`config.mk`:
```
export PLATFORM = asap7
export DESIGN_NAME = sync_filter
export DESIGN_NICKNAME = d
export VERILOG_FILES = /design/src/rtl/sync_filter.sv
export SDC_FILE = /design/constraint.sdc
export NUM_CORES = 1
export LEC_CHECK = 0
export BUFFER_PORTS_ARGS = -buffer_cell BUFx2_ASAP7_75t_R
export CAP_MARGIN = 0
export CORE_AREA = 0.5 0.5 4.6 4.8
export CORNER = BC
export DETAILED_ROUTE_END_ITERATION = 10
export DIE_AREA = 0 0 5.1 5.3
export GPL_ROUTABILITY_DRIVEN = 0
export RECOVER_POWER = 100
export SLEW_MARGIN = 20
export SYNTH_ARGS = -nofsm -noshare
export SYNTH_HDL_FRONTEND = slang
export SYNTH_SLANG_ARGS = --single-unit
```
`constraint.sdc`:
```
# times in ps, capacitances in fF
create_clock -name I_CLK -period 90 [get_ports I_CLK]
set_input_delay 4.5 -clock I_CLK [delete_from_list [all_inputs] [get_ports I_CLK]]
set_output_delay 4.5 -clock I_CLK [all_outputs]
set_load 1 [all_outputs]
```
`src/rtl/sync_filter.sv`:
```
// sync_filter: per-channel multi-flop synchroniser followed by a stability
// filter. A channel's output level only follows the synchronised input after
// the input has disagreed with the output for FILT consecutive cycles.
// Registered one-cycle edge pulses and a sticky "glitch" flag that records
// abandoned transitions are produced alongside the filtered level.
//
// Handshake: none. Every input is sampled on each rising I_CLK edge, and every
// output is a flop, so outputs change only just after a rising edge.
module sync_filter #(
  parameter int              CH      = 1,
  parameter int              STAGES  = 2,
  parameter int              FILT    = 1,
  parameter logic [CH-1:0]   RST_VAL = {CH{1'b0}}
) (
  input  logic          I_CLK,
  input  logic          I_RST_N,
  input  logic [CH-1:0] I_D,
  input  logic          I_CLR,
  output logic [CH-1:0] O_Q,
  output logic [CH-1:0] O_RISE,
  output logic [CH-1:0] O_FALL,
  output logic [CH-1:0] O_GLITCH
);

  // Counter width: enough to hold FILT-1, never narrower than one bit.
  localparam int CW = (FILT > 1) ? $clog2(FILT) : 1;

  // Terminal count: the value at which a pending transition is accepted.
  localparam logic [CW-1:0] CNT_MAX = CW'(FILT - 1);
  localparam logic [CW-1:0] CNT_ONE = CW'(1);

  // ---------------------------------------------------------------------------
  // Storage
  // ---------------------------------------------------------------------------

  // Synchroniser chain. Entry 0 captures the asynchronous input; entry
  // STAGES-1 is the settled sample that the filter looks at.
  logic [CH-1:0] sync_q [STAGES];

  // Filtered level and its next-state value.
  logic [CH-1:0] level_q;
  logic [CH-1:0] level_d;

  // Per-channel run counters: number of consecutive cycles the settled
  // sample has disagreed with the filtered level.
  logic [CW-1:0] cnt_q [CH];
  logic [CW-1:0] cnt_d [CH];

  // Registered edge pulses and sticky glitch flags.
  logic [CH-1:0] rise_q;
  logic [CH-1:0] fall_q;
  logic [CH-1:0] glitch_q;

  // Combinational helpers.
  logic [CH-1:0] settled;
  logic [CH-1:0] glitch_set;
  logic [CH-1:0] rise_d;
  logic [CH-1:0] fall_d;
  logic [CH-1:0] glitch_d;

  assign settled = sync_q[STAGES-1];

  // ---------------------------------------------------------------------------
  // Synchroniser chain
  // ---------------------------------------------------------------------------

  // Plain flop-to-flop shift; nothing sits between stages so each stage gets
  // a full cycle to resolve metastability.
  always_ff @(posedge I_CLK) begin
    if (!I_RST_N) begin
      for (int k = 0; k < STAGES; k++) begin
        sync_q[k] <= RST_VAL;
      end
    end else begin
      sync_q[0] <= I_D;
      for (int k = 1; k < STAGES; k++) begin
        sync_q[k] <= sync_q[k-1];
      end
    end
  end

  // ---------------------------------------------------------------------------
  // Stability filter
  // ---------------------------------------------------------------------------

  // Per channel: agreement clears the run (and flags an abandoned run as a
  // glitch); disagreement either extends the run or, at the terminal count,
  // moves the filtered level to the new value. With FILT=1 the terminal
  // count is zero, so any disagreement is accepted at once and no run ever
  // builds up, which means the glitch condition can never be met.
  always_comb begin
    level_d    = level_q;
    glitch_set = '0;
    for (int i = 0; i < CH; i++) begin
      cnt_d[i] = '0;
      if (settled[i] == level_q[i]) begin
        glitch_set[i] = (cnt_q[i] != '0);
      end else if (cnt_q[i] == CNT_MAX) begin
        level_d[i] = settled[i];
      end else begin
        cnt_d[i] = cnt_q[i] + CNT_ONE;
      end
    end
  end

  // Edge pulses are derived from the level about to be registered, so a
  // pulse is high in exactly the cycle the new level first appears.
  // A glitch in the same cycle as a clear request wins over the clear.
  always_comb begin
    rise_d   = level_d & ~level_q;
    fall_d   = ~level_d & level_q;
    glitch_d = glitch_set | (glitch_q & ~{CH{I_CLR}});
  end

  // Filter state and output registers; reset discards any pending run and
  // leaves every pulse and flag low.
  always_ff @(posedge I_CLK) begin
    if (!I_RST_N) begin
      level_q  <= RST_VAL;
      rise_q   <= '0;
      fall_q   <= '0;
      glitch_q <= '0;
      for (int i = 0; i < CH; i++) begin
        cnt_q[i] <= '0;
      end
    end else begin
      level_q  <= level_d;
      rise_q   <= rise_d;
      fall_q   <= fall_d;
      glitch_q <= glitch_d;
      for (int i = 0; i < CH; i++) begin
        cnt_q[i] <= cnt_d[i];
      end
    end
  end

  // ---------------------------------------------------------------------------
  // Outputs
  // ---------------------------------------------------------------------------

  assign O_Q      = level_q;
  assign O_RISE   = rise_q;
  assign O_FALL   = fall_q;
  assign O_GLITCH = glitch_q;

endmodule
```
==> results of run 1 <==
==> per-layer routing <==
metal / part of all wire / routed length (um) / track usage / vias up
M2: 0.30 / 9 / 0.0276 / 81
M6: 0 / 0 / 0 / 0
M7: 0 / 0 / 0 / -
M5: 0 / 0 / 0.00666 / 0
M3: 0.43 / 13 / 0.0379 / 13
M4: 0.20 / 6 / 0.0372 / 2
M1: - / - / - / 83
==> registers in the layout, indices dropped and copies added (netlist names) <==
signal	cells
O_FALL	1
O_GLITCH	1
O_Q	1
sync_q	2
O_RISE	1
==> final cells by class <==
type	instances	area, um^2	share of cell area
sequential	6	1.75	0.375
timing repair buffer	12	0.904	0.194
tap	30	0.875	0.188
multi-input combinational	6	0.539	0.116
inverter	7	0.379	0.0812
clock buffer	3	0.219	0.0469
==> kinds of logic (layout without fill, tap and decap cells) <==
kind of cell,count (synthesis),count (layout),share of synthesized area
flops,6,6,0.656
simple gates,6,6,0.202
buf+inv,7,22,0.142
==> metrics by stage <==
stage / worst slack (ps) / setup TNS, ps / std cells
finish: -4.98 / -4.98 / 64
global route: -8.27 / -9.77 / 64
CTS: -5.40 / -5.40 / 64
detailed placement: 5.79 / 0 / 56
global placement: 6.31 / 0 / 56
floorplan: 6.46 / 0 / 19
==> placed cells by master (no fill, tap or decap) <==
cell type	instances
INVx1	5
INVx3	1
INVx4	1
BUFx2	13
BUFx3	2
AND3x2	1
DFFHQNx1	6
AND3x1	2
AND2x2	3
==> worst max path at each step <==
stage | start | endpoint | slack (ps) | cells past startpoint
3_5_place_dp | O_Q$_SDFF_PN0_ | O_FALL$_SDFF_PN0_ | 6 | 2
5_1_grt | O_Q$_SDFF_PN0_ | O_Q | -8 | 2
6_report | O_Q$_SDFF_PN0_ | O_Q | -5 | 2
4_1_cts | O_Q$_SDFF_PN0_ | O_Q | -5 | 2
2_1_floorplan | O_Q$_SDFF_PN0_ | O_FALL$_SDFF_PN0_ | 6 | 2
3_3_place_gp | O_Q$_SDFF_PN0_ | O_FALL$_SDFF_PN0_ | 6 | 2
==> report_power, final <==
part | switching [mW] | total [mW] | internal (mW)
Combinational | 0.00498 | 0.0141 | 0.00912
Sequential | 0.00136 | 0.105 | 0.104
Clock | 0.0335 | 0.0777 | 0.0442
==> what timing repair did <==
| action | CTS | global route |
|---|---|---|
| hold buffers | 5 | 0 |
| endpoints found under the hold margin | 6 | 0 |
| gates resized for setup | 2 | 0 |
| setup endpoints to repair | 2 | 2 |
==> critical path, delay by kind of cell, from the launching register on <==
kind	cells	cell delay, ps
DFF	1	44
buffers and inverters	2	20
==> metrics.md, run 1 <==
| Metric | Value |
|---|---|
| Reg clk slew, reported paths | 9 ps |
| Die Y | 5.30 um |
| Antenna-violating nets left | 0 |
| Setup WS post-layout | -4.98 ps |
| Largest stage delay, worst path | 44 ps |
| Most frequent cell after synthesis | DFFHQNx1 |
| Hold Fails Final Rpt | 0 |
| Startpoint types | flop |
| Detailed Route Iter0 Violations | 2 |
| Area contributors post-synth | DFFHQNx1 (66%), AND2x2 (9.8%), INVx1 (8.2%), AND3x1 (6.6%), AND3x2 (3.8%) |
| Die width | 5.10 um |
| Cell Pwr Density | 42200 nW/um^2 |
| Syn Nets | 23 |
| DRC | 0 |
| Endpoints failing setup | 1 |
| Crit end category | primary output |
| Skew final | 1.28 ps |
| First-pass iteration count of the detailed router | 2 |
| CTS buffer count | 3 |
| Nets | 40 |
| Post-synthesis async set-or-reset flop share | 0 |
| Worst skew pair latency | 26 ps |
| Worst EP arrival | 90 ps |
| #FFs+latches synth | 6 |
| Vias in the first global route | 210 |
| I/O pin count | 8 |
| Dpl hpwl | 24.2 um |
| Area leader, netlist | DFFHQNx1 |
| Max Fclk | 10.5 GHz |
| VDD IR max | 7550 uV |
| Hold endpoint | O_RISE$_SDFF_PN0_ |
| Min-Delay Path Class | input port to flop |
| Final min period | 95.0 ps |
| Area Overhead vs Synth | 74.9% |
| Final core utilization | 0.284 |
| Cells on worst reg2reg path | 3 |
| Sequential fraction of the synthesis area | 0.656 |
| Min Hold Slack | 7.77 ps |
| Critical path class | flop to primary output |
| DP Area | 4.05 um^2 |
| Cells after Synth | 19 |
| First-pass GRT wire length | 60 um |
| Fin area | 4.67 um^2 |
| Synth top area share | 0.656 |
| Top FF cell, synth | DFFHQNx1 |
| WHS Path Cells | 3 |
| Critical register-to-register path startpoint | O_GLITCH$_SDFF_PN0_ |
| Total power | 0.197 mW |
| Post-DR vias/cell | 2.80 |
| Part of the cycle the worst path needs | 1.06 |
| Outcome | complete, but fails checks |
| Post-CTS Setup Inserts | 0 |
| Overall Global Routing Usage | 0.0216 |
| MaxCap Viol Count | 0 |
| RSZ-0062 raised after global routing | true |
| Initial Util | 0.163 |
| Fill count | 80 |
| Slew Limit Fails | 0 |
| CTS tree | done |
| Yosys warns | 1 |
| Commonest cells in the synthesized netlist | DFFHQNx1 (6), INVx1 (5), AND2x2 (3) |
| FF-to-FF End | O_GLITCH$_SDFF_PN0_ |
| Vias after detailed routing | 179 |
| Lkg Pwr | 2.48 nW |
| R2R setup slack | 6 ps |
| Core footprint | 16.4 um^2 |
| Site Rows | 15 |
| PortBufs | 7 |
| Failing checks | negative setup slack |
| Largest net degree at the start of global routing | 7 |
| Synthesized area per cell | 0.140 um^2 |
| Clock root cell | BUFx2 |
| Slew margin rel. | 0.909 |
| Die ar. | 27.0 um^2 |
| Clock Sink Count | 6 |
| CP max-delay cell | DFFHQNx1 |
| GR Overflow Total | 0 |
| Worst-Margin Slew | 29.1 ps |
| Critical Path RT | 86 ps |
| H-tree lvl count | 1 |
| Post-synth cell types | 7 |
| WL per Instance | 0.469 um |
| Synth Cell Area | 2.67 um^2 |
| Critical-path cell list | INVx4 -> BUFx3 |
| Final WL | 30 um |
| CP Max Fanout | 2 |
| Share of cells above drive strength 1 | 0.618 |
| Antenna diodes | 0 |
| CTS max path bufs | 2 |
| Min-delay src | I_RST_N |
Note: power is estimated with default switching activity, not from simulation.
==> run 2: changes to the inputs <==
==> constraint.sdc (replaced) <==
# times in ps, capacitances in fF
create_clock -name I_CLK -period 120 [get_ports I_CLK]
set_input_delay 6 -clock I_CLK [delete_from_list [all_inputs] [get_ports I_CLK]]
set_output_delay 6 -clock I_CLK [all_outputs]
set_load 1 [all_outputs]
==> run 2 against run 1 <==
  * The flow now finishes without violations
  * First-iteration DRC count unchanged
  * Die area unchanged
  * Clock-buffer cell count unchanged
  * Hold slack improved by 1.5 ps
  * Largest power group unchanged
==> metrics.md, run 2 (synthesized netlist as in run 1, its figures left out) <==
| Metric | Value |
|---|---|
| Initial Util | 0.163 |
| Commonest non-fill, non-tap cell in the layout | BUFx2 |
| Cell Pwr Density | 31800 nW/um^2 |
| Largest net degree at the start of global routing | 7 |
| Clock Sink Count | 6 |
| First-pass GRT wire length | 62 um |
| Worst-Margin Slew | 29.1 ps |
| Hold Fails Final Rpt | 0 |
| Resized cells post-CTS | 0 |
| Fill count | 82 |
| Min Hold Slack | 9.28 ps |
| Share of cells above drive strength 1 | 0.618 |
| Largest register FFs | 2 |
| Antenna-violating nets left | 0 |
| Startpoint types | flop |
| Die width | 5.10 um |
| Post-CTS Setup Inserts | 0 |
| Area Overhead vs Synth | 73.8% |
| Vias after detailed routing | 180 |
| Hold_buf cts | 5 |
| First-pass iteration count of the detailed router | 2 |
| Dpl hpwl | 24.2 um |
| Overall Global Routing Usage | 0.0219 |
| Min-Delay Path Class | input port to flop |
| GR Overflow Total | 0 |
| DP Worst Slack | 35.8 ps |
| Slew Limit Fails | 0 |
| Cells after DPL | 56 |
| Max Fclk | 10.3 GHz |
| DRC | 0 |
| Antenna diodes | 0 |
| Post-DR vias/cell | 2.81 |
| VDD IR max | 5660 uV |
| Fin area | 4.64 um^2 |
| H-tree lvl count | 1 |
| Final WL | 30 um |
| PortBufs | 7 |
| Most frequent cells in the layout | BUFx2 (15), DFFHQNx1 (6), INVx1 (5) |
| Finished Layout Cells | 64 |
| MaxCap Viol Count | 0 |
| Detailed Route Iter0 Violations | 2 |
| DP Area | 4.05 um^2 |
| I/O pin count | 8 |
| RSZ-0062 raised after global routing | false |
| CP Max Fanout | 2 |
| Reg clk slew, reported paths | 9 ps |
| Clock root cell | BUFx2 |
| Setup_tns | 0 ps |
| Core footprint | 16.4 um^2 |
| Site Rows | 15 |
| Worst EP arrival | 91 ps |
| Largest Register | sync_q |
| Critical Path RT | 114 ps |
| CTS max path bufs | 2 |
| Setup WS post-layout | 22.6 ps |
| Critical path class | flop to primary output |
| Total power | 0.148 mW |
| WL per Instance | 0.469 um |
| Nets | 40 |
| Die ar. | 27.0 um^2 |
| Outcome | complete, no violations |
| Endpoints failing setup | 0 |
| Final min period | 97.4 ps |
| Vias in the first global route | 213 |
| Slew margin rel. | 0.909 |
| Crit end category | primary output |
| Final core utilization | 0.283 |
| Worst skew pair latency | 26 ps |
| Die Y | 5.30 um |
| CTS tree | done |
| Part of the cycle the worst path needs | 0.811 |
| Lkg Pwr | 2.41 nW |
| Skew final | 1.28 ps |
| CTS buffer count | 3 |
run 2: layout make-up:
| type | count | area, um^2 | area share |
|---|---|---|---|
| multi-input combinational | 6 | 0.539 | 0.116 |
| timing repair buffer | 12 | 0.875 | 0.189 |
| tap | 30 | 0.875 | 0.189 |
| clock buffer | 3 | 0.219 | 0.0472 |
| inverter | 7 | 0.379 | 0.0818 |
| sequential | 6 | 1.75 | 0.377 |
run 2: path summary, 6_finish.rpt:
check                     startpoint                  end  slack, ps  cells past startpoint
min                          I_RST_N    O_RISE$_SDFF_PN0_          9                      3
max reg2reg      O_GLITCH$_SDFF_PN0_  O_GLITCH$_SDFF_PN0_         36                      3
min reg2reg  sync_q[0][1]$_SDFF_PN0_    O_FALL$_SDFF_PN0_         38                      1
max                   O_Q$_SDFF_PN0_                  O_Q         23                      2
run 2: report_power, final:
part	switching, mW	internal (mW)	total, mW
clock network	0.0251	0.0331	0.0583
logic	0.00373	0.00671	0.0104
registers	0.00102	0.0779	0.0790
total	0.0299	0.118	0.148
run 2: layer usage:
metal / routed length (um) / GRT usage / vias up
M1: - / - / 83
M5: 0 / 0.00499 / 0
M6: 0 / 0 / 0
M3: 13 / 0.0392 / 13
M4: 6 / 0.0372 / 2
M7: 0 / 0 / -
M2: 9 / 0.0292 / 82
run 2: critical path: stages, from the launching register on:
cell and delay [ps]:
DFFHQNx1 44, INVx4 8, BUFx2 13
==> run 3: changes to the inputs <==
==> constraint.sdc (replaced) <==
# times in ps, capacitances in fF
create_clock -name I_CLK -period 80 [get_ports I_CLK]
set_input_delay 4 -clock I_CLK [delete_from_list [all_inputs] [get_ports I_CLK]]
set_output_delay 4 -clock I_CLK [all_outputs]
set_load 1 [all_outputs]
==> run 3 against run 2 <==
  * The run now ends with negative setup slack unresolved
  * Sequential share of layout area shrank 1.7 points
  * Clock skew down 0.23 ps
  * Clock power is 51% higher
==> metrics.md, run 3 (synthesized netlist as in run 1, its figures left out) <==
| Metric | Value |
|---|---|
| Crit end category | primary output |
| MaxCap Viol Count | 0 |
| Skew final | 1.05 ps |
| Finished Layout Cells | 65 |
| First-pass iteration count of the detailed router | 1 |
| FF-to-FF End | O_FALL$_SDFF_PN0_ |
| Die Y | 5.30 um |
| Antenna diodes | 0 |
| Die width | 5.10 um |
| CTS max path bufs | 2 |
| Area Overhead vs Synth | 82.0% |
| PortBufs | 7 |
| Nets | 41 |
| VDD IR max | 7960 uV |
| Largest Register | sync_q |
| Total power | 0.224 mW |
| Largest register FFs | 2 |
| Clock root cell | BUFx2 |
| Cell Pwr Density | 46100 nW/um^2 |
| I/O pin count | 8 |
| Setup WS post-layout | -14.4 ps |
| Slew Limit Fails | 0 |
| Reg clk slew, reported paths | 9 ps |
| R2R setup slack | -13 ps |
| Clock Sink Count | 6 |
| DRC | 0 |
| CTS tree | done |
| Worst Setup SP | O_Q$_SDFF_PN0_ |
| Post-DR vias/cell | 2.82 |
| CP Max Fanout | 2 |
| Vias after detailed routing | 183 |
| H-tree lvl count | 1 |
| Worst-Margin Slew | 28.7 ps |
| Antenna-violating nets left | 0 |
| RSZ-0062 raised after global routing | true |
| Outcome | complete, but fails checks |
| Core footprint | 16.4 um^2 |
| CTS buffer count | 3 |
| Die ar. | 27.0 um^2 |
| Final min period | 94.4 ps |
| Worst skew pair latency | 26 ps |
| WHS Path Cells | 4 |
| Largest net degree at the start of global routing | 7 |
| Site Rows | 15 |
| Endpoints failing setup | 6 |
| Failing checks | negative setup slack |
| Worst EP arrival | 90 ps |
| Slew margin rel. | 0.910 |
| Overall Global Routing Usage | 0.0210 |
| Min-delay src | I_CLR |
| DP Worst Slack | -4.02 ps |
| Vias in the first global route | 186 |
| Critical register-to-register path startpoint | O_Q$_SDFF_PN0_ |
| Cells after DPL | 56 |
| Critical path class | flop to primary output |
| Area of the multi-input gates | 0.539 um^2 |
| Lkg Pwr | 2.76 nW |
| Detailed Route Iter0 Violations | 0 |
| WL per Instance | 0.508 um |
| Startpoint types | flop |
| Fill count | 79 |
| Hold Fails Final Rpt | 0 |
| Hold endpoint | O_GLITCH$_SDFF_PN0_ |
| Critical Path RT | 76 ps |
| Initial Util | 0.163 |
| Register Area | 1.75 um^2 |
| Most frequent cells in the layout | BUFx2 (10), DFFHQNx1 (6), INVx1 (5), BUFx3 (5), AND2x2 (3) |
| Cells on worst reg2reg path | 3 |
| Dpl hpwl | 24 um |
| Share of cells above drive strength 1 | 0.629 |
| Final WL | 33 um |
| First-pass GRT wire length | 54 um |
| Final core utilization | 0.296 |
| GR Overflow Total | 0 |
| Part of the cycle the worst path needs | 1.18 |
| Max Fclk | 10.6 GHz |
| Commonest non-fill, non-tap cell in the layout | BUFx2 |
| Min-Delay Path Class | input port to flop |
-- run 3: cell types whose count changed in the layout (fill, tap and decap cells not counted), sizes merged --
cell  before  now
BUF       15   16
-- run 3: worst max-delay path by stage --
| stage | cells past startpoint | to | slack [ps] |
|---|---|---|---|
| after global placement | 2 | O_FALL$_SDFF_PN0_ | -4 |
| after detailed placement | 2 | O_FALL$_SDFF_PN0_ | -4 |
| final | 2 | O_Q | -14 |
| after CTS | 2 | O_Q | -15 |
| after floorplan | 2 | O_FALL$_SDFF_PN0_ | -4 |
| after global routing | 2 | O_Q | -17 |
-- run 3: worst max-delay path, cell delays in order, from the launching register on --
cell      delay (ps)
DFFHQNx1          44
INVx4              8
BUFx6f            12
-- run 3: layer usage --
layer / global-route usage / wire length [um] / up-vias
M1: - / - / 85
M2: 0.0261 / 10 / 79
M3: 0.0318 / 14 / 15
M4: 0.0407 / 7 / 4
M5: 0.00998 / 0 / 0
M6: 0 / 0 / 0
M7: 0 / 0 / -
-- run 3: what timing repair did --
action / 4_1_cts / 5_1_grt
hold buffers: 4 / 0
setup buffers: 1 / 1
endpoints found under the hold margin: 6 / 0
resized for setup: 5 / 0
setup endpoints to repair: 5 / 6
-- run 3: area by class of cell --
| cell class | instances | share of cell area |
|---|---|---|
| inverter | 7 | 0.0781 |
| sequential | 6 | 0.360 |
| tap | 30 | 0.180 |
| multi-input combinational | 6 | 0.111 |
| clock buffer | 3 | 0.0450 |
| timing repair buffer | 13 | 0.225 |
-- run 3: report_power, final --
part           switching [mW]  internal (mW)
logic                 0.00601         0.0116
registers             0.00149          0.117
clock network          0.0382         0.0497
-- run 3: through the flow --
| stage | cell area [um^2] | setup TNS [ps] | hold WS, ps |
|---|---|---|---|
| 6_report | 4.86 | -45.6 | 3.88 |
| 5_1_grt | 4.86 | -58.6 | 4.04 |
| 4_1_cts | 4.77 | -36.1 | 3.86 |
| 3_5_place_dp | 4.05 | -4.02 | 18.0 |
| 3_3_place_gp | 4.05 | -3.58 | 17.8 |
| 2_1_floorplan | 2.67 | -3.54 | 4.01 |
